This run uses the IHP SG13G2 PDK with a modified .lib file. The gates' delay, capacitance and power values were changed, so the results differ from those of the original IHP SG13G2. The other PDK files (.lef, .gds, wire RC) are unchanged.

[src/rtl/jk_reg_array.sv]
// jk_reg_array
// A parallel bank of WIDTH flip-flops. The mode input selects the behaviour of
// every bit for the current edge: JK, D, T or SR. The block also reports
// whether the last edge changed any bit, keeps a sticky flag for illegal SR
// inputs, and can optionally count bit transitions.
//
// Configuration:
//   JK_REG_TOGGLE_CNT_EN - when defined, the saturating transition counter is
//                          built. When undefined, toggle_cnt is tied to 0.
//
// Ports:
//   clk        rising-edge clock
//   rst_n      asynchronous active-low reset
//   en         update enable; 0 holds all state
//   mode       00 JK, 01 D, 10 T, 11 SR
//   j          per-bit J / D / T / S input
//   k          per-bit K / R input (ignored in D and T modes)
//   clr_err    synchronous clear of sr_err (a new set in the same cycle wins)
//   q          registered state
//   q_n        complement of q
//   changed    1 when the last edge altered at least one bit
//   sr_err     sticky flag for j=k=1 seen in SR mode
//   toggle_cnt saturating count of bit transitions
module jk_reg_array #(
  parameter int              WIDTH   = 8,
  parameter logic [WIDTH-1:0] RST_VAL = '0,
  parameter int              CNT_W   = 16
) (
  input  logic             clk,
  input  logic             rst_n,
  input  logic             en,
  input  logic [1:0]       mode,
  input  logic [WIDTH-1:0] j,
  input  logic [WIDTH-1:0] k,
  input  logic             clr_err,
  output logic [WIDTH-1:0] q,
  output logic [WIDTH-1:0] q_n,
  output logic             changed,
  output logic             sr_err,
  output logic [CNT_W-1:0] toggle_cnt
);

  typedef enum logic [1:0] {
    MODE_JK = 2'b00,
    MODE_D  = 2'b01,
    MODE_T  = 2'b10,
    MODE_SR = 2'b11
  } mode_t;

  mode_t            mode_sel;
  logic [WIDTH-1:0] q_next;
  logic [WIDTH-1:0] sr_illegal;
  logic [WIDTH-1:0] diff;
  logic             sr_set;

  assign mode_sel   = mode_t'(mode);
  assign sr_illegal = j & k;

  // Per-bit next state. In SR mode a bit with S=R=1 keeps its value.
  always_comb begin
    q_next = q;
    case (mode_sel)
      MODE_JK: q_next = (j & ~q) | (~k & q);
      MODE_D:  q_next = j;
      MODE_T:  q_next = q ^ j;
      MODE_SR: q_next = (sr_illegal & q) | (~sr_illegal & (j | (q & ~k)));
      default: q_next = q;
    endcase
  end

  assign diff   = en ? (q_next ^ q) : '0;
  assign sr_set = en && (mode_sel == MODE_SR) && (|sr_illegal);

  // State register plus activity and error flags.
  always_ff @(posedge clk or negedge rst_n) begin
    if (!rst_n) begin
      q       <= RST_VAL;
      changed <= 1'b0;
      sr_err  <= 1'b0;
    end else begin
      if (en) begin
        q <= q_next;
      end
      changed <= |diff;
      if (sr_set) begin
        sr_err <= 1'b1;
      end else if (clr_err) begin
        sr_err <= 1'b0;
      end
    end
  end

  // q_n comes straight from the register, so it is never out of step with q.
  assign q_n = ~q;

`ifdef JK_REG_TOGGLE_CNT_EN
  // The popcount fits in 6 bits for WIDTH up to 32; the sum is widened so the
  // overflow check works even for very small CNT_W.
  localparam int SUM_W = CNT_W + 7;

  logic [5:0]       pop;
  logic [SUM_W-1:0] cnt_sum;
  logic [SUM_W-1:0] cnt_max;
  logic [CNT_W-1:0] cnt_next;

  always_comb begin
    pop = '0;
    for (int i = 0; i < WIDTH; i++) begin
      pop = pop + {5'b0, diff[i]};
    end
  end

  // Clamp to the all-ones value instead of wrapping.
  always_comb begin
    cnt_max  = {{7{1'b0}}, {CNT_W{1'b1}}};
    cnt_sum  = {{7{1'b0}}, toggle_cnt} + {{(CNT_W + 1){1'b0}}, pop};
    cnt_next = toggle_cnt;
    if (cnt_sum > cnt_max) begin
      cnt_next = {CNT_W{1'b1}};
    end else begin
      cnt_next = cnt_sum[CNT_W-1:0];
    end
  end

  always_ff @(posedge clk or negedge rst_n) begin
    if (!rst_n) begin
      toggle_cnt <= '0;
    end else if (en) begin
      toggle_cnt <= cnt_next;
    end
  end
`else
  assign toggle_cnt = '0;
`endif

endmodule

[config.mk]
export PLATFORM = ihp-sg13g2
export DESIGN_NAME = jk_reg_array
export DESIGN_NICKNAME = d
export VERILOG_FILES = /design/src/rtl/jk_reg_array.sv
export SDC_FILE = /design/constraint.sdc
export NUM_CORES = 1
export LEC_CHECK = 0
export BUFFER_PORTS_ARGS = -buffer_cell sg13g2_buf_2
export CAP_MARGIN = 0
export CORE_UTILIZATION = 50
export DETAILED_ROUTE_END_ITERATION = 10
export HOLD_SLACK_MARGIN = 0.02
export LIB_FILES = /design/modified/sg13g2_stdcell_typ_1p20V_25C.lib
export PLACE_DENSITY = 0.82
export SETUP_SLACK_MARGIN = 0.15
export SYNTH_ARGS = -nofsm -noshare
export SYNTH_HDL_FRONTEND = slang
export SYNTH_SLANG_ARGS = --single-unit
[constraint.sdc]
create_clock -name clk -period 2 [get_ports clk]
set_clock_uncertainty 0.1 [all_clocks]
set_input_delay 0 -clock clk [delete_from_list [all_inputs] [get_ports clk]]
set_output_delay 0 -clock clk [all_outputs]
set_load 0.05 [all_outputs]
[ihp-sg13g2_excerpts/config.mk]
# Some lines of ihp-sg13g2/config.mk
# The design's config.mk overrides what is set with ?=.
export DONT_USE_CELLS += \
sg13g2_lgcp_1 \
sg13g2_sighold \
sg13g2_slgcp_1 \
sg13g2_dfrbp_2
export MIN_ROUTING_LAYER    ?= Metal2
export MAX_ROUTING_LAYER    ?= Metal5
[ihp-sg13g2_excerpts/tech.lef]
# Some lines of ihp-sg13g2/lef/sg13g2_tech.lef
LAYER Metal1
  TYPE ROUTING ;
  DIRECTION HORIZONTAL ;
  PITCH 0.42 ;
  WIDTH 0.16 ;
END Metal1
LAYER Metal2
  TYPE ROUTING ;
  DIRECTION VERTICAL ;
  PITCH 0.48 ;
  WIDTH 0.20 ;
END Metal2
LAYER Metal3
  TYPE ROUTING ;
  DIRECTION HORIZONTAL ;
  PITCH 0.42 ;
  WIDTH 0.20 ;
END Metal3
LAYER Metal4
  TYPE ROUTING ;
  DIRECTION VERTICAL ;
  PITCH 0.48 ;
  WIDTH 0.20 ;
END Metal4
LAYER Metal5
  TYPE ROUTING ;
  DIRECTION HORIZONTAL ;
  PITCH 0.42 ;
  WIDTH 0.20 ;
END Metal5
# Some lines of ihp-sg13g2/lef/sg13g2_stdcell.lef
SITE CoreSite
  CLASS CORE ;
  SIZE 0.48 BY 3.78 ;
END CoreSite
[ihp-sg13g2_excerpts/setRC.tcl]
# Some lines of ihp-sg13g2/setRC.tcl
# kohm/um and pF/um, for estimates until the routed wires are extracted.
set_layer_rc -layer Metal2 -resistance 2.53519E-03 -capacitance 1.69121E-04
set_layer_rc -layer Metal3 -resistance 1.54329E-03 -capacitance 1.82832E-04
set_layer_rc -layer Metal4 -resistance 6.31424E-04 -capacitance 1.66454E-04
set_layer_rc -layer Metal5 -resistance 6.84051E-04 -capacitance 8.57431E-05
set_wire_rc -signal -resistance 2.07259E-03 -capacitance 1.73072E-04
set_wire_rc -clock -resistance 2.48603E-03 -capacitance 1.44812E-04
[ihp-sg13g2_excerpts/modified/cells.lib]
/* Modified .lib (not the original IHP SG13G2 values) */
/* Excerpt of the modified library that the flow read. Cells: for some kinds of gate, the type with
   the most total area after synthesis of run 1. Some cells of the worst setup path after layout of
   run 1 are included. Some of that path's arcs have their delay table, with only the index points
   near the path's slews and loads. Of an arc's conditions, only those that set its delay on the
   path are kept. Further tables are examples, with their first few index points only. Everything
   else is left out. */
/* /design/modified/sg13g2_stdcell_typ_1p20V_25C.lib (modified) */
library (sg13g2_stdcell_typ_1p20V_25C) {
  delay_model : table_lookup;
  capacitive_load_unit (1,pf);
  leakage_power_unit : "1pW";
  time_unit : "1ns";
  voltage_unit : "1V";
  nom_voltage : 1.2;
  power_lut_template (POWER_7x7ds1) {
    variable_1 : input_transition_time;
    variable_2 : total_output_net_capacitance;
  }
  lu_table_template (TIMING_DELAY_7x7ds1) {
    variable_1 : input_net_transition;
    variable_2 : total_output_net_capacitance;
  }
  power_lut_template (passive_POWER_7x1ds1) {
    variable_1 : input_transition_time;
  }
  cell (sg13g2_a21oi_1) {
    area : 9.072;
    pin (Y) {
      direction : "output";
      function : "!((A1*A2)+B1)";
      max_capacitance : 0.3;
      timing () {
        related_pin : "A2";
        timing_sense : negative_unate;
        timing_type : combinational;
        cell_fall (TIMING_DELAY_7x7ds1) {
          index_1 ("0.0966, 0.174");
          index_2 ("0.001, 0.0234, 0.039");
          values ( \
            "0.130545, 0.316049, 0.432223", \
            "0.164621, 0.374261, 0.495112" \
          );
        }
      }
      timing () {
        related_pin : "B1";
        timing_sense : negative_unate;
        timing_type : combinational;
        when : "(A1 * !A2)";
        cell_fall (TIMING_DELAY_7x7ds1) {
          index_1 ("0.174, 0.3294");
          index_2 ("0.001, 0.0234");
          values ( \
            "0.100156, 0.279034", \
            "0.127014, 0.372161" \
          );
        }
      }
    }
    pin (A1) {
      direction : "input";
      capacitance : 0.00277281;
    }
    pin (A2) {
      direction : "input";
      capacitance : 0.00280553;
    }
    pin (B1) {
      direction : "input";
      capacitance : 0.00264803;
    }
  }
  cell (sg13g2_a22oi_1) {
    area : 10.8486;
    cell_leakage_power : 156.917;
    pin (Y) {
      direction : "output";
      function : "!((A1*A2)+(B1*B2))";
      max_capacitance : 0.3;
    }
    pin (A1) {
      direction : "input";
      capacitance : 0.00285532;
    }
    pin (A2) {
      direction : "input";
      capacitance : 0.00284803;
    }
    pin (B1) {
      direction : "input";
      capacitance : 0.00279484;
    }
    pin (B2) {
      direction : "input";
      capacitance : 0.00277416;
    }
  }
  cell (sg13g2_and2_1) {
    area : 9.072;
    cell_leakage_power : 115.592;
    pin (X) {
      direction : "output";
      function : "(A*B)";
      max_capacitance : 0.3;
      timing () {
        related_pin : "A";
        timing_sense : positive_unate;
        timing_type : combinational;
        cell_rise (TIMING_DELAY_7x7ds1) {
          index_1 ("0.0186, 0.0966");
          index_2 ("0.001, 0.0234, 0.039, 0.0648");
          values ( \
            "0.0742532, 0.151292, 0.200239, 0.280464", \
            "0.110306, 0.188434, 0.237297, 0.317697" \
          );
        }
      }
    }
    pin (A) {
      direction : "input";
      capacitance : 0.00177979;
    }
    pin (B) {
      direction : "input";
      capacitance : 0.00177528;
    }
  }
  cell (sg13g2_buf_1) {
    area : 7.2576;
    cell_leakage_power : 95.9758;
    pin (X) {
      direction : "output";
      function : "A";
      max_capacitance : 0.3;
      internal_power () {
        related_pin : "A";
        rise_power (POWER_7x7ds1) {
          index_1 ("0.0186, 0.0966");
          index_2 ("0.001, 0.0234, 0.039");
          values ( \
            "0.00428582, 0.00459332, 0.00458542", \
            "0.00408229, 0.00433433, 0.00439193" \
          );
        }
      }
    }
    pin (A) {
      direction : "input";
      capacitance : 0.00156174;
    }
  }
  cell (sg13g2_buf_2) {
    area : 9.072;
    pin (X) {
      direction : "output";
      function : "A";
      max_capacitance : 0.6;
      timing () {
        related_pin : "A";
        timing_sense : positive_unate;
        timing_type : combinational;
        cell_rise (TIMING_DELAY_7x7ds1) {
          index_1 ("0.0186, 0.0966");
          index_2 ("0.001, 0.0468");
          values ( \
            "0.0622358, 0.140084", \
            "0.103794, 0.182843" \
          );
        }
      }
    }
    pin (A) {
      direction : "input";
      capacitance : 0.00180729;
    }
  }
  cell (sg13g2_dfrbpq_1) {
    area : 48.9888;
    cell_leakage_power : 530.937;
    pin (Q) {
      direction : "output";
      function : "IQ";
      max_capacitance : 0.3;
      timing () {
        related_pin : "CLK";
        timing_sense : non_unate;
        timing_type : rising_edge;
        cell_rise (TIMING_DELAY_7x7ds1) {
          index_1 ("0.0186, 0.0966");
          index_2 ("0.001, 0.0234");
          values ( \
            "0.201642, 0.285807", \
            "0.250109, 0.335016" \
          );
        }
      }
    }
    pin (CLK) {
      direction : "input";
      capacitance : 0.00285277;
      internal_power () {
        rise_power (passive_POWER_7x1ds1) {
          index_1 ("0.0186, 0.0966, 0.174");
          values ( \
            "0.00751182, 0.00724914, 0.00726709" \
          );
        }
      }
    }
    pin (D) {
      direction : "input";
      capacitance : 0.00146221;
    }
    pin (RESET_B) {
      direction : "input";
      capacitance : 0.00523926;
    }
    ff (IQ,IQN) {
      clear : "RESET_B'";
      clocked_on : "CLK";
      next_state : "D";
    }
  }
  cell (sg13g2_inv_1) {
    area : 5.4432;
    cell_leakage_power : 88.8345;
    pin (Y) {
      direction : "output";
      function : "!(A)";
      max_capacitance : 0.3;
      timing () {
        related_pin : "A";
        timing_sense : negative_unate;
        timing_type : combinational;
        cell_rise (TIMING_DELAY_7x7ds1) {
          index_1 ("0.0186, 0.0966, 0.174");
          index_2 ("0.001, 0.0234");
          values ( \
            "0.0215929, 0.0891417", \
            "0.0418251, 0.133748", \
            "0.0519323, 0.169082" \
          );
        }
      }
    }
    pin (A) {
      direction : "input";
      capacitance : 0.00194987;
    }
  }
  cell (sg13g2_mux2_1) {
    area : 18.144;
    cell_leakage_power : 327.631;
    pin (X) {
      direction : "output";
      function : "(!S*A0)+(S*A1)";
      max_capacitance : 0.3;
      timing () {
        related_pin : "A0";
        timing_sense : positive_unate;
        timing_type : combinational;
        cell_rise (TIMING_DELAY_7x7ds1) {
          index_1 ("0.0186, 0.0966");
          index_2 ("0.001, 0.0234");
          values ( \
            "0.100314, 0.189982", \
            "0.145406, 0.235497" \
          );
        }
      }
    }
    pin (A0) {
      direction : "input";
      capacitance : 0.00250249;
    }
    pin (A1) {
      direction : "input";
      capacitance : 0.00259615;
    }
    pin (S) {
      direction : "input";
      capacitance : 0.00454528;
    }
  }
  cell (sg13g2_nand3_1) {
    area : 9.072;
    cell_leakage_power : 127.29;
    pin (Y) {
      direction : "output";
      function : "!(A*B*C)";
      max_capacitance : 0.3;
      timing () {
        related_pin : "A";
        timing_sense : negative_unate;
        timing_type : combinational;
        cell_rise (TIMING_DELAY_7x7ds1) {
          index_1 ("0.0186, 0.0966, 0.174");
          index_2 ("0.001, 0.0234, 0.039");
          values ( \
            "0.0284366, 0.0992198, 0.147215", \
            "0.0547166, 0.146928, 0.196467", \
            "0.0677572, 0.184841, 0.240087" \
          );
        }
      }
    }
    pin (A) {
      direction : "input";
      capacitance : 0.00241901;
    }
    pin (B) {
      direction : "input";
      capacitance : 0.00252797;
    }
    pin (C) {
      direction : "input";
      capacitance : 0.0025025;
    }
  }
  cell (sg13g2_nor2_1) {
    area : 7.2576;
    cell_leakage_power : 87.8989;
    pin (Y) {
      direction : "output";
      function : "!(A+B)";
      max_capacitance : 0.3;
      timing () {
        related_pin : "B";
        timing_sense : negative_unate;
        timing_type : combinational;
        cell_rise (TIMING_DELAY_7x7ds1) {
          index_1 ("0.0966, 0.174");
          index_2 ("0.001, 0.0234");
          values ( \
            "0.107889, 0.375898", \
            "0.130747, 0.437431" \
          );
        }
      }
    }
    pin (A) {
      direction : "input";
      capacitance : 0.00249336;
    }
    pin (B) {
      direction : "input";
      capacitance : 0.00239363;
    }
  }
  cell (sg13g2_o21ai_1) {
    area : 9.072;
    cell_leakage_power : 195.026;
    pin (Y) {
      direction : "output";
      function : "!((A1+A2)*B1)";
      max_capacitance : 0.3;
      timing () {
        related_pin : "A1";
        timing_sense : negative_unate;
        timing_type : combinational;
        cell_rise (TIMING_DELAY_7x7ds1) {
          index_1 ("0.0186, 0.0966");
          index_2 ("0.001, 0.0234");
          values ( \
            "0.127667, 0.427128", \
            "0.182115, 0.489021" \
          );
        }
      }
      internal_power () {
        related_pin : "B1";
        rise_power (POWER_7x7ds1) {
          index_1 ("0.0186, 0.0966");
          index_2 ("0.001, 0.0234, 0.039");
          values ( \
            "0.001519, 0.00197964, 0.0019728", \
            "0.00138144, 0.00176794, 0.00180289" \
          );
        }
      }
    }
    pin (A1) {
      direction : "input";
      capacitance : 0.0028321;
    }
    pin (A2) {
      direction : "input";
      capacitance : 0.0028061;
    }
    pin (B1) {
      direction : "input";
      capacitance : 0.00269609;
    }
  }
  cell (sg13g2_or2_1) {
    area : 9.072;
    cell_leakage_power : 159.704;
    pin (X) {
      direction : "output";
      function : "(A+B)";
      max_capacitance : 0.3;
      timing () {
        related_pin : "A";
        timing_sense : positive_unate;
        timing_type : combinational;
        cell_rise (TIMING_DELAY_7x7ds1) {
          index_1 ("0.0186, 0.0966");
          index_2 ("0.001, 0.0234");
          values ( \
            "0.0851137, 0.184735", \
            "0.141231, 0.241642" \
          );
        }
      }
    }
    pin (A) {
      direction : "input";
      capacitance : 0.00237;
    }
    pin (B) {
      direction : "input";
      capacitance : 0.00220524;
    }
  }
  cell (sg13g2_tielo) {
    area : 7.2576;
    cell_leakage_power : 61.8974;
    pin (L_LO) {
      direction : "output";
      function : "0";
    }
  }
}
# results with the modified .lib
Yosys cells after proc, flatten, opt, wreduce, memory -nomap -nowiden
Index checks and enable logic that the tools add are counted.
Widths: inputs -> output; s select.
{"block": "word_totals", "regBits": 10, "inputBits": 22, "word_cells": 29}
{"block": "op_classes", "n_eq_ne": 3, "muxes": 4, "bitwise_logic": 13, "reduce_logical": 6}
{"cell": "$and 8x8->8", "count": 5}
{"cell": "$pmux 8 s4", "count": 1}
{"cell": "$not 8->8", "count": 3}
{"cell": "$or 8x8->8", "count": 3}
{"cell": "$reduce_or 8->1", "count": 2}
{"cell": "$xor 8x8->8", "count": 2}
{"cell": "$mux 8", "count": 1}
{"cell": "$eq 2x2->1 const B", "count": 2}
{"cell": "$eq 2x1->1 const B", "count": 1}
{"cell": "$logic_and 1x1->1", "count": 2}
{"cell": "$logic_not 2->1", "count": 1}
{"cell": "$mux 1", "count": 2}
{"cell": "$reduce_bool 2->1", "count": 1}

Depth between registers and ports, before layout
Gate-level depths: netlist of run 1.
{"block": "depth", "depth_word": 9, "ltp_mapped": 8, "mapped_depth_nobuf": 6}

Worst setup path before layout of run 1
Ideal clock, no wire load.
{"block": "synth_path", "path_kind": "reg-to-reg", "startpoint": "register q[6]", "endpoint": "register changed", "arrival_time_ns": 1.671, "required_ns": 1.703, "path_slack_ns": 0.032, "path_stages_with_launch": 7, "n_path_buf": 0, "cell_sequence": "dfrbpq_1 inv_1 nor2_1 a22oi_1 o21ai_1 nor4_1 a21oi_1"}
{"block": "synth_between", "word_cells_on_any_way": 13, "classes_between": "mux: 2; bitwise: 10; reduce/logical: 1"}
{"item": "from (decl)", "line": "36", "source": "output logic [WIDTH-1:0] q,"}
{"item": "from (signal assigned)", "line": "82", "source": "q <= q_next;"}
{"item": "$not 8->8"}
{"item": "named net q_n[6]", "line": "37", "source": "output logic [WIDTH-1:0] q_n,"}
{"item": "$and 8x8->8", "line": "63", "source": "MODE_JK: q_next = (j & ~q) | (~k & q);"}
{"item": "$or 8x8->8", "line": "63"}
{"item": "$pmux 8 s4", "line": "62", "source": "case (mode_sel)"}
{"item": "$xor 8x8->8", "line": "71", "source": "assign diff = en ? (q_next ^ q) : '0;"}
{"item": "$mux 8", "line": "71"}
{"item": "$reduce_or 8->1", "line": "84", "source": "changed <= |diff;"}
{"item": "to (signal assigned)", "line": "84"}
{"item": "to (decl)", "line": "38", "source": "output logic changed,"}
The timed path passes the listed nets, and every way through them passes these cells.
A chain may end at the register's enable or synchronous reset.

Final worst setup path of run 1
{"block": "layout_path", "startpoint": "input mode[0]", "endpoint": "register changed"}
{"block": "layout_between", "elab_chain_len": 5, "word_cells_on_any_way": 8, "classes_between": "eq/ne: 3; mux: 2; bitwise: 1; reduce/logical: 2"}
{"item": "from (decl)", "line": "32", "source": "input logic [1:0] mode,"}
{"item": "$eq 2x2->1 (tied with other cells)", "line": "62"}
{"item": "$pmux 8 s4 (*)", "line": "62"}
{"item": "$xor 8x8->8 (*)", "line": "71"}
{"item": "$mux 8 (*)", "line": "71"}
{"item": "$reduce_or 8->1 (*)", "line": "84"}
Every way passes the cells marked *; elsewhere a longest branch is shown, timed or not.

Cells and area after synthesis of run 1, for the excerpt's cell types
{"lib_cell": "dfrbpq_1", "count": 10, "total_area_um2": 489.9}
{"lib_cell": "o21ai_1", "count": 20, "total_area_um2": 181.4}
{"lib_cell": "buf_1", "count": 22, "total_area_um2": 159.7}
{"lib_cell": "nand3_1", "count": 17, "total_area_um2": 154.2}
{"lib_cell": "a22oi_1", "count": 13, "total_area_um2": 141.0}
{"lib_cell": "a21oi_1", "count": 14, "total_area_um2": 127.0}
{"lib_cell": "inv_1", "count": 16, "total_area_um2": 87.1}
{"lib_cell": "nor2_1", "count": 10, "total_area_um2": 72.6}
{"lib_cell": "or2_1", "count": 5, "total_area_um2": 45.4}
{"lib_cell": "mux2_1", "count": 2, "total_area_um2": 36.3}
{"lib_cell": "buf_2", "count": 2, "total_area_um2": 18.1}
{"lib_cell": "and2_1", "count": 1, "total_area_um2": 9.1}
{"lib_cell": "tielo", "count": 1, "total_area_um2": 7.3}
{"lib_cell": "other types (12)", "count": 47, "total_area_um2": 457.2}
{"lib_cell": "all cells", "count": 180, "total_area_um2": 1986.3}

Cell delays on the worst setup path of the routed design of run 1
With extracted wires. A load is pins plus wire; the timer also models wire resistance, so a delay can differ from the table's value at that load.
{"block": "layout_path_start", "path_kind": "input-to-reg", "port_arrival_ns": 0.0000}
{"lib_cell": "buf_2", "pins": "A->X", "edges": "rise->rise", "wire_delay_in_ns": 0.0000, "input_transition_ns": 0.0001, "load_pF": 0.0346, "cell_delay_ns": 0.1086}
{"lib_cell": "buf_1", "pins": "A->X", "edges": "rise->rise", "wire_delay_in_ns": 0.0003, "input_transition_ns": 0.0877, "load_pF": 0.0161, "cell_delay_ns": 0.1372}
{"lib_cell": "and2_1", "pins": "A->X", "edges": "rise->rise", "wire_delay_in_ns": 0.0000, "input_transition_ns": 0.0823, "load_pF": 0.0296, "cell_delay_ns": 0.2007}
{"lib_cell": "a21oi_1", "pins": "A2->Y", "edges": "rise->fall", "wire_delay_in_ns": 0.0006, "input_transition_ns": 0.1430, "load_pF": 0.0111, "cell_delay_ns": 0.2407}
{"lib_cell": "nor2_1", "pins": "B->Y", "edges": "fall->rise", "wire_delay_in_ns": 0.0001, "input_transition_ns": 0.1653, "load_pF": 0.0069, "cell_delay_ns": 0.2084}
{"lib_cell": "a21oi_1", "pins": "B1->Y", "edges": "rise->fall", "wire_delay_in_ns": 0.0001, "input_transition_ns": 0.1762, "load_pF": 0.0070, "cell_delay_ns": 0.1487}
{"lib_cell": "nor4_2", "pins": "C->Y", "edges": "fall->rise", "wire_delay_in_ns": 0.0001, "input_transition_ns": 0.1412, "load_pF": 0.0083, "cell_delay_ns": 0.3130}
{"lib_cell": "a21oi_1", "pins": "A1->Y", "edges": "rise->fall", "wire_delay_in_ns": 0.0001, "input_transition_ns": 0.2556, "load_pF": 0.0061, "cell_delay_ns": 0.2388}
{"block": "layout_capture", "arrival_time_ns": 1.5976, "required_ns": 1.8828, "path_slack_ns": 0.2852}

# results with the modified .lib
==> results of run 1 <==
[repair_timing]
action | in CTS | in global routing
endpoints found under the hold margin | 13 | 0
resized for setup | 0 | 2
hold buffers | 10 | 0
endpoints found under the setup margin | 0 | 1
[worst min path at each step]
stage	end	depth (start not counted)
after floorplan	changed	0
after global placement	sr_err	2
after detailed placement	sr_err	2
after CTS	q[5]	4
after global routing	q[5]	4
final	q[5]	4
[kinds of logic after synthesis]
family / after synthesis / share of synthesized area, %
AND/OR/NAND/NOR: 74 / 32.4
AO/OA/AOI/OAI: 51 / 25.5
buffers and inverters: 42 / 15.3
flip-flops: 10 / 24.7
multiplexers: 2 / 1.83
other: 1 / 0.365
[power groups by stage]
stage                     clock [mW]  combinational, mW  sequential, mW
final                         0.0715              0.329           0.227
after global routing          0.0792              0.354           0.231
after CTS                     0.0733              0.323           0.226
after detailed placement           0              0.314           0.230
after global placement             0              0.307           0.228
after floorplan                    0              0.182           0.279
[cell usage after synthesis, drive strengths merged]
cell type and count:
buf 26, o21ai 20, nand2 17, nand3 17, inv 16, a21oi 14
a22oi 13, dfrbpq 10, nor2 10, nor2b 8, nand2b 7, or2 5
a221oi 3, nor3 3, mux2 2, nand3b 2, nand4 2, nor4 2
a21o 1, and2 1, tielo 1
[worst max-delay path: cells and delay by family]
kind | cells | cell delay, ns
compound gates | 3 | 0.63
buf+inv | 2 | 0.25
simple gates | 3 | 0.72
[metal layers]
layer   up-vias  track usage [%]
Metal2      619             22.2
Metal1      701                -
Metal3       79             10.6
Metal4        0            0.885
Metal5        -                0
[registers in the layout, summed over array words and instances (netlist names)]
name     flops
changed      1
q            8
sr_err       1
[per-stage QoR]
stage | setup WS (ns) | hold slack [ns] | total power [mW]
after global routing | 0.150 | 0.0471 | 0.664
after global placement | 0.218 | 0.120 | 0.535
after CTS | 0.275 | 0.0236 | 0.622
final | 0.285 | 0.0397 | 0.628
after detailed placement | 0.108 | 0.139 | 0.544
after floorplan | 0.174 | 0.0251 | 0.461
[area by class of cell]
cell class / instances / area [µm²]
fillers: 199 / 1240
flip-flops and latches: 10 / 490
tie cells: 16 / 116
inverters: 16 / 92.5
multi-input cells: 127 / 1210
clock buffers: 3 / 27.2
repair buffers: 61 / 604
==> implementation parameters, run 1 <==
Parameter                              Value

Critical path
  Top fanout value on the critical path ... 8
  CP max stage delay ... 0.31 ns
  Critical path capture point type ... flop
  Reg-to-reg startpoint ... q[6]
  End of the worst register-to-register path ... changed
  Arrival time of data at the critical path endpoint ... 1.60 ns
  Reg2Reg Setup Slack ... 0.29 ns
  Cell depth of the worst flop-to-flop path ... 6
  Required arrival time at the worst endpoint ... 1.88 ns
  Most prevalent standard cell on the critical path ... a21oi_1
  Critical-path top delay cell ... nor4_2
  Kind of critical path ... in -> reg
  Launching element of the worst setup path ... mode[0]
  Setup crit end ... changed
  Cell-by-cell listing of the critical path ... buf_2 > buf_1 > and2_1 > a21oi_1 > nor2_1 > a21oi_1 > nor4_2 > a21oi_1
  Critical path launch point type ... primary input

Synth
  Syn_area_per_cell ... 11.0 µm²
  Yosys warns ... 1
  Number of instances in the synthesized netlist ... 180
  Cell type with the highest aggregate area in the netlist ... dfrbpq_1
  Synthesis-stage register bit count ... 10
  Number of distinct library cells after synthesis ... 25
  Synth top area share ... 24.7%
  Biggest area contributors in the synthesized netlist ... dfrbpq_1 25%, o21ai_1 9.1%, buf_1 8.0%
  Share of synthesized area occupied by flip-flops and latches ... 24.7%
  Summed instance area of the synthesized netlist ... 1990 µm²

Layout
  Final core utilization ... 67.3%
  Commonest non-fill, non-tap cells in the layout ... 42 x buf_2, 20 x o21ai_1, 17 x nand3_1, 17 x nand2_1, 16 x tielo
  Most common cell after layout, fill and taps aside ... buf_2
  Non-filler instance count after layout ... 233
  ANT cells ... 0
  Final net count ... 257
  P&R area growth vs syn ... 27.8%
  Post-layout instance area ... 2540 µm²
  Share of post-route cells with drive strength above 1 ... 21.0%

CTS
  Maximum number of buffers from clock root to sink ... 2
  Cell chosen for the clock root ... buf_2
  Maximum level of the CTS H-tree ... 1
  Worst skew pair latency ... 0.19 ns
  Number of clock sinks ... 10
  TritonCTS clock tree ... built
  Post-CTS setup buffer count ... 0
  Cts bufs inserted ... 3
  Reg clk slew, reported paths ... 0.08 ns

Floorplanning
  Ports ... 56
  Area of the die ... 9610 µm²
  Effective utilization at floorplan ... 52.6%
  Total number of placement rows ... 16
  Die Y ... 98.0 µm
  Number of well-tap cells placed ... 0
  Core area ... 3770 µm²
  Width of the chip ... 98.0 µm

STA
  RSZ-0062 raised after global routing ... no
  Accumulated negative setup slack ... 0 ns
  Final setup violation count ... 0
  Headroom to the max-slew limit ... 89.6%
  Crit share post-route ... 85.7%
  Tightest Pin Transition ... 0.261 ns
  Max frequency ... 583 MHz
  Pins over their fanout limit ... 0
  Final max-slew violation count ... 0
  Final critical path time including I/O delays and setup ... 1.71 ns
  Count of final hold-check violations ... 0

Placed design
  Buffers on Ports ... 39
  Dpl hpwl ... 4.35 mm
  Placed cell area ... 2330 µm²
  GP Congestion ... 0.509
  Cells after DPL ... 220

Power and ir drop
  Fraction of power consumed by sequential logic ... 36.1%
  Power density normalized to cell area ... 247 nW/µm²
  Net Sw Frac ... 48.7%
  Clock share of power ... 11.4%
  Pleak ... 100 nW
  Logic pwr share ... 52.5%
  Switching power summed over all nets ... 305 µW
  Internal power ... 322 µW
  IR Drop Worst-Case VDD ... 1.58 mV

Run status
  Result of the run ... finished clean

Detailed routing
  Routed vias/inst ... 6.00
  First DRT Iteration DRCs ... 132
  Wire length on Metal2 ... 2.84 mm
  Wire length per cell after detailed routing ... 23.2 µm
  Post-route DRC violation count ... 0
  DR WL Metal3 ... 2.18 mm
  Count of antenna-violating nets left after detailed routing ... 0
  Total Routed Length ... 5.40 mm
  First-pass iteration count of the detailed router ... 4
  Top layer used by detailed routing ... Metal4
  Vias after detailed routing ... 1,399
  Metal4 Routed Length ... 379 µm

Worst hold path
  Origin of the worst min-delay path ... k[5]
  Worst min-delay path class ... in -> reg

Run
  MaxCap Viol Count ... 0

Global route
  Number of antenna violations at the first check in global routing ... 0
  Wire length of the first global-routing pass ... 8.52 mm
  Largest net degree at the start of global routing ... 9
  Via count of the first global-routing pass ... 1,334
  GRT Overall Usage ... 7.99%
  Residual overflow from global routing ... 0
Note: power is estimated with default switching activity, not from simulation.
==> inputs of run 2 (changes only) <==
--- a/config.mk
+++ b/config.mk
@@ -11,7 +11,7 @@
 export DETAILED_ROUTE_END_ITERATION = 10
 export HOLD_SLACK_MARGIN = 0.02
 export LIB_FILES = /design/modified/sg13g2_stdcell_typ_1p20V_25C.lib
-export PLACE_DENSITY = 0.82
+export PLACE_DENSITY = 0.81
 export SETUP_SLACK_MARGIN = 0.15
 export SYNTH_ARGS = -nofsm -noshare
 export SYNTH_HDL_FRONTEND = slang
# results with the modified .lib
==> run 2 against run 1 <==
Compared with the run above:
- register-to-register slack gained 0.06 ns
- sequential power is essentially flat
- final area shrank 1.4%
- global-route usage shrank 0.55 points
- non-clock buffer count shrank 1
- critical endpoint unchanged
- highest routed layer unchanged
==> implementation parameters, run 2 (synthesis gave the netlist of run 1 again) <==
Parameter                              Value

Critical path
  Critical path capture point type ... flop (unchanged)
  Critical-path top delay cell ... dfrbpq_1 (was nor4_2)
  Cell-by-cell listing of the critical path ... nor2b_1 > a22oi_1 > or2_1 > nand3_1 > nor4_2 > a21oi_1 (was buf_2 > buf_1 > and2_1 > a21oi_1 > nor2_1 > a21oi_1 > nor4_2 > a21oi_1)
  Top fanout value on the critical path ... 5 (was 8)
  Total buffers and inverters traversed by the critical path ... 0 (was 2)
  Arrival time of data at the critical path endpoint ... 1.54 ns (was 1.60 ns)
  CP max stage delay ... 0.29 ns (was 0.31 ns)
  Critical path launch point type ... flop (was primary input)
  Kind of critical path ... reg -> reg (was in -> reg)
  Required arrival time at the worst endpoint ... 1.89 ns (was 1.88 ns)
  Reg2Reg Setup Slack ... 0.35 ns (was 0.29 ns)
  Kind of cell adding the most delay to the critical path ... simple AND/OR/NAND/NOR gates (unchanged)

Global route
  GRT Overall Usage ... 7.44% (was 7.99%)
  Largest net degree at the start of global routing ... 9 (unchanged)
  Via count of the first global-routing pass ... 1,324 (was 1,334)
  Number of antenna violations at the first check in global routing ... 0 (unchanged)
  Residual overflow from global routing ... 0 (unchanged)
  Wire length of the first global-routing pass ... 8.05 mm (was 8.52 mm)

Placed design
  Post-Place Setup Slack ... 0.198 ns (was 0.108 ns)
  Buffers on Ports ... 39 (unchanged)
  Placed cell area ... 2330 µm² (about the same)
  Dpl hpwl ... 4.31 mm (was 4.35 mm)
  GP Congestion ... 0.529 (was 0.509)

Layout
  P&R area growth vs syn ... 25.9% (was 27.8%)
  Number of fill cells ... 220 (was 199)
  Share of post-route cells with drive strength above 1 ... 20.7% (was 21.0%)
  Final net count ... 256 (was 257)
  Number of flip-flops in the largest register ... 8 (unchanged)
  Register containing the most flip-flops in the final layout ... q (unchanged)
  Commonest non-fill, non-tap cells in the layout ... 42 x buf_2, 20 x o21ai_1, 17 x nand3_1, 17 x nand2_1, 16 x tielo (unchanged)
  Most common cell after layout, fill and taps aside ... buf_2 (unchanged)
  Top Registers ... q (8), changed (1), sr_err (1) (unchanged)
  ANT cells ... 0 (unchanged)
  Post-layout instance area ... 2500 µm² (was 2540 µm²)
  Final core utilization ... 66.3% (was 67.3%)

STA
  Crit share post-route ... 82.5% (was 85.7%)
  Final setup violation count ... 0 (unchanged)
  Final critical path time including I/O delays and setup ... 1.65 ns (was 1.71 ns)
  Pins over their fanout limit ... 0 (unchanged)
  Max frequency ... 606 MHz (was 583 MHz)
  Final max-slew violation count ... 0 (unchanged)
  Count of final hold-check violations ... 0 (unchanged)
  RSZ-0062 raised after global routing ... no (unchanged)
  Setup slack after layout ... 0.350 ns (was 0.285 ns)
  Accumulated negative setup slack ... 0 ns (unchanged)
  Headroom to the max-slew limit ... 88.5% (was 89.6%)
  Tightest Pin Transition ... 0.287 ns (was 0.261 ns)

CTS
  TritonCTS clock tree ... built (unchanged)
  Worst skew pair latency ... 0.18 ns (was 0.19 ns)
  Post-CTS setup buffer count ... 0 (unchanged)
  Number of clock sinks ... 10 (unchanged)
  Cell chosen for the clock root ... buf_2 (unchanged)
  Maximum level of the CTS H-tree ... 1 (unchanged)
  Reg clk slew, reported paths ... 0.07 ns (was 0.08 ns)
  Cts bufs inserted ... 3 (unchanged)
  Maximum number of buffers from clock root to sink ... 2 (unchanged)

Floorplanning
  Number of well-tap cells placed ... 0 (unchanged)
  Core area ... 3770 µm² (unchanged)
  Total number of placement rows ... 16 (unchanged)
  Die Y ... 98.0 µm (unchanged)
  Width of the chip ... 98.0 µm (unchanged)
  Ports ... 56 (unchanged)
  Area of the die ... 9610 µm² (unchanged)
  Effective utilization at floorplan ... 52.6% (unchanged)

Detailed routing
  Post-route DRC violation count ... 0 (unchanged)
  First DRT Iteration DRCs ... 161 (was 132)
  Vias after detailed routing ... 1,344 (was 1,399)
  Count of antenna-violating nets left after detailed routing ... 0 (unchanged)
  Wire length per cell after detailed routing ... 22.0 µm (was 23.2 µm)
  Routed vias/inst ... 5.79 (was 6.00)
  Total Routed Length ... 5.11 mm (was 5.40 mm)
  First-pass iteration count of the detailed router ... 4 (unchanged)

Power and ir drop
  Power density normalized to cell area ... 246 nW/µm² (was 247 nW/µm²)
  Pleak ... 98.9 nW (was 100 nW)
  IR Drop Worst-Case VDD ... 2.74 mV (was 1.58 mV)

Run status
  Result of the run ... finished clean (unchanged)

Run
  MaxCap Viol Count ... 0 (unchanged)

Worst hold path
  Worst min-delay path class ... in -> reg (unchanged)
==> run 2: cell count changes in the layout (fill, tap and decap cells not counted) <==
cell	before	now
dlygate4sd3_1	10	8
nor4_2	2	1
nor4_1	0	1
buf_1	12	13
==> run 2: power by group <==
| part | internal, mW | switching (mW) | total, mW |
|---|---|---|---|
| Sequential | 0.206 | 0.0198 | 0.226 |
| Clock | 0.0225 | 0.0448 | 0.0674 |
| Combinational | 0.0914 | 0.231 | 0.323 |
| Total | 0.320 | 0.296 | 0.616 |
==> run 2: timing repair <==
action	CTS	global route
gates resized for setup	0	1
hold buffers	8	0
endpoints found under the hold margin	12	0
endpoints found under the setup margin	0	1
==> run 2: layout make-up <==
cell class,count,area (µm²),area share (%)
multi-input cells,127,1200,47.9
repair buffers,60,579,23.1
flip-flops and latches,10,490,19.6
tie cells,16,116,4.64
inverters,16,92.5,3.70
clock buffers,3,27.2,1.09
==> run 2: final timing paths <==
check | startpoint | endpoint | cells past startpoint
max in group asynchronous | rst_n | changed | 3
min in group asynchronous | rst_n | q[6] | 2
hold reg to reg | sr_err | sr_err | 2
hold / removal | j[5] | q[5] | 3
setup / recovery | q[7] | changed | 6
setup reg to reg | q[7] | changed | 6
==> run 2: stage by stage <==
step	instances	power, mW	hold WS, ns
detailed placement	221	0.542	0.125
CTS	232	0.616	0.0225
global route	232	0.658	0.0210
finish	232	0.616	0.0280
floorplan	195	0.461	0.0251
global placement	221	0.535	0.120
==> run 2: worst reg2reg max path: cells and delay by family, from the launching register on <==
family / cells / stage delay [ns]
and+or+nand+nor: 4 / 0.70
DFF: 1 / 0.29
AOI/OAI and AO/OA: 2 / 0.38
==> run 2: metal layers <==
| layer | track usage [%] | share of wire [%] | vias up | routed length [µm] |
|---|---|---|---|---|
| Metal5 | 0 | 0 | - | 0 |
| Metal4 | 0.156 | 4.3 | 0 | 220 |
| Metal3 | 10.9 | 43 | 50 | 2180 |
| Metal2 | 19.9 | 53 | 589 | 2710 |
| Metal1 | - | - | 705 | - |
==> inputs of run 3 (changes only) <==
==> constraint.sdc (replaced) <==
create_clock -name clk -period 1.6 [get_ports clk]
set_clock_uncertainty 0.1 [all_clocks]
set_input_delay 0 -clock clk [delete_from_list [all_inputs] [get_ports clk]]
set_output_delay 0 -clock clk [all_outputs]
set_load 0.05 [all_outputs]
# results with the modified .lib
==> run 3 against run 2 <==
Compared with the run above:
- critical path depth rose by 3
- power rose by 32%
- sequential power rose by 26%
- die area did not move
- routed wire length rose by 11%
==> implementation parameters, run 3 (synthesis gave the netlist of run 1 again) <==
Parameter                              Value

Run status
  Result of the run ... finished clean (unchanged)

Critical path
  Top fanout value on the critical path ... 8 (was 5)
  Cell depth of the worst flop-to-flop path ... 5 (was 6)
  Arrival time of data at the critical path endpoint ... 1.44 ns (was 1.54 ns)
  Required arrival time at the worst endpoint ... 1.51 ns (was 1.89 ns)
  Critical path launch point type ... primary input (was flop)
  Kind of critical path ... in -> reg (was reg -> reg)
  Critical path capture point type ... flop (unchanged)

STA
  RSZ-0062 raised after global routing ... yes (was no)
  Count of final hold-check violations ... 0 (unchanged)
  Setup slack after layout ... 0.0700 ns (was 0.350 ns)
  Max frequency ... 654 MHz
  Pins over their fanout limit ... 0 (unchanged)
  Final max-slew violation count ... 0 (unchanged)
  Crit share post-route ... 95.6%
  Tightest Pin Transition ... 0.288 ns (was 0.287 ns)
  Final critical path time including I/O delays and setup ... 1.53 ns
  Final setup violation count ... 0 (unchanged)
  Accumulated negative setup slack ... 0 ns (unchanged)
  Headroom to the max-slew limit ... 88.5% (about the same)

Floorplanning
  Width of the chip ... 98.0 µm (unchanged)
  Effective utilization at floorplan ... 52.6% (unchanged)
  Area of the die ... 9610 µm² (unchanged)
  Die Y ... 98.0 µm (unchanged)
  Core area ... 3770 µm² (unchanged)
  Ports ... 56 (unchanged)
  Number of well-tap cells placed ... 0 (unchanged)
  Total number of placement rows ... 16 (unchanged)

Power and ir drop
  IR Drop Worst-Case VDD ... 2.57 mV (was 2.74 mV)
  Internal power ... 425 µW (was 320 µW)
  Net Sw Frac ... 47.8% (was 48.0%)
  Logic pwr share ... 53.7% (was 52.4%)
  Final Power ... 815 µW (was 616 µW)
  Power density normalized to cell area ... 296 nW/µm² (was 246 nW/µm²)
  Switching power summed over all nets ... 390 µW (was 296 µW)
  Pleak ... 86.0 nW (was 98.9 nW)
  Clock share of power ... 11.5% (was 10.9%)
  Fraction of power consumed by sequential logic ... 34.8% (was 36.7%)

Detailed routing
  Total Routed Length ... 5.67 mm (was 5.11 mm)
  Wire length per cell after detailed routing ... 22.6 µm (was 22.0 µm)
  Post-route DRC violation count ... 0 (unchanged)
  Count of antenna-violating nets left after detailed routing ... 0 (unchanged)
  Vias after detailed routing ... 1,457 (was 1,344)
  First DRT Iteration DRCs ... 143 (was 161)
  First-pass iteration count of the detailed router ... 4 (unchanged)
  Routed vias/inst ... 5.80 (was 5.79)

Placed design
  Dpl hpwl ... 4.48 mm (was 4.31 mm)
  Buffers on Ports ... 39 (unchanged)
  Post-Place Setup Slack ... -0.141 ns (was 0.198 ns)
  Placed cell area ... 2460 µm² (was 2330 µm²)
  GP Congestion ... 0.524 (was 0.529)

Layout
  Top Registers ... q (8), changed (1), sr_err (1) (unchanged)
  Number of flip-flops in the largest register ... 8 (unchanged)
  Most common cell after layout, fill and taps aside ... buf_2 (unchanged)
  P&R area growth vs syn ... 38.8% (was 25.9%)
  Share of post-route cells with drive strength above 1 ... 25.1% (was 20.7%)
  ANT cells ... 0 (unchanged)
  Number of fill cells ... 199 (was 220)
  Register containing the most flip-flops in the final layout ... q (unchanged)
  Commonest non-fill, non-tap cells in the layout ... 43 x buf_2, 26 x buf_1, 20 x o21ai_1 (was 42 x buf_2, 20 x o21ai_1, 17 x nand3_1, 17 x nand2_1, 16 x tielo)
  Final net count ... 274 (was 256)
  Final core utilization ... 73.1% (was 66.3%)
  Post-layout instance area ... 2760 µm² (was 2500 µm²)

CTS
  Number of clock sinks ... 10 (unchanged)
  TritonCTS clock tree ... built (unchanged)
  Cell chosen for the clock root ... buf_2 (unchanged)
  Cts bufs inserted ... 3 (unchanged)
  Reg clk slew, reported paths ... 0.08 ns (was 0.07 ns)
  Worst skew pair latency ... 0.19 ns (was 0.18 ns)
  Maximum number of buffers from clock root to sink ... 2 (unchanged)
  Maximum level of the CTS H-tree ... 1 (unchanged)

Global route
  Global-route layer with the greatest usage ... Metal2 (unchanged)
  Metal2 demand-to-capacity share in global routing ... 21.9% (was 19.9%)
  Residual overflow from global routing ... 0 (unchanged)
  Global-route track usage on Metal3 ... 12.1% (was 10.9%)
  GRT Overall Usage ... 8.26% (was 7.44%)
  Number of antenna violations at the first check in global routing ... 0 (unchanged)
  Largest net degree at the start of global routing ... 9 (unchanged)
  Metal4 global-route usage ... 0.313% (was 0.156%)
  Wire length of the first global-routing pass ... 8.80 mm (was 8.05 mm)
  Via count of the first global-routing pass ... 1,421 (was 1,324)

Worst hold path
  Worst min-delay path class ... in -> reg (unchanged)
  Number of cells on the worst hold path ... 4 (was 3)

Run
  MaxCap Viol Count ... 0 (unchanged)
run 3: worst paths after layout:
kind | startpoint | endpoint | slack (ns)
hold reg to reg | sr_err | sr_err | 0.32
min in group asynchronous | rst_n | q[6] | 0.37
setup / recovery | mode[0] | changed | 0.07
hold / removal | k[5] | q[5] | 0.04
setup reg to reg | q[6] | changed | 0.09
max in group asynchronous | rst_n | q[4] | 0.66
run 3: cell type report:
cell class / count / area [µm²] / area share [%]
flip-flops and latches: 10 / 497 / 18.0
inverters: 16 / 107 / 3.88
multi-input cells: 127 / 1220 / 44.4
tie cells: 16 / 116 / 4.21
repair buffers: 78 / 778 / 28.2
clock buffers: 4 / 34.5 / 1.25
run 3: routing by layer:
metal	wire [µm]	part of all wire, %
Metal5	1	0.018
Metal2	2850	50
Metal3	2460	43
Metal4	356	6.3
run 3: worst max-delay path, cell delays in order:
cell      delay [ns]
buf_8           0.06
buf_1           0.17
buf_8           0.14
buf_1           0.11
nand3_1         0.09
o21ai_1         0.10
a221oi_1        0.25
nor4_2          0.33
a21oi_1         0.19
run 3: power groups by stage:
stage | Clock, mW | Combinational (mW) | Sequential (mW)
finish | 0.0937 | 0.438 | 0.284
global route | 0.103 | 0.471 | 0.288
CTS | 0.0941 | 0.432 | 0.283
detailed placement | 0 | 0.406 | 0.291
global placement | 0 | 0.398 | 0.288
floorplan | 0 | 0.231 | 0.355
run 3: metrics by stage:
stage	hold slack, ns	instances
finish	0.0426	251
global route	0.0497	251
CTS	0.0415	251
detailed placement	0.118	233
global placement	0.112	233
floorplan	0.0251	195
run 3: what timing repair did:
action,CTS,global route
endpoints found under the hold margin,12,0
cloned,0,0
setup buffers,4,0
hold buffers,10,0
setup endpoints to repair,1,2
resized for setup,5,3
pin swaps,8,5
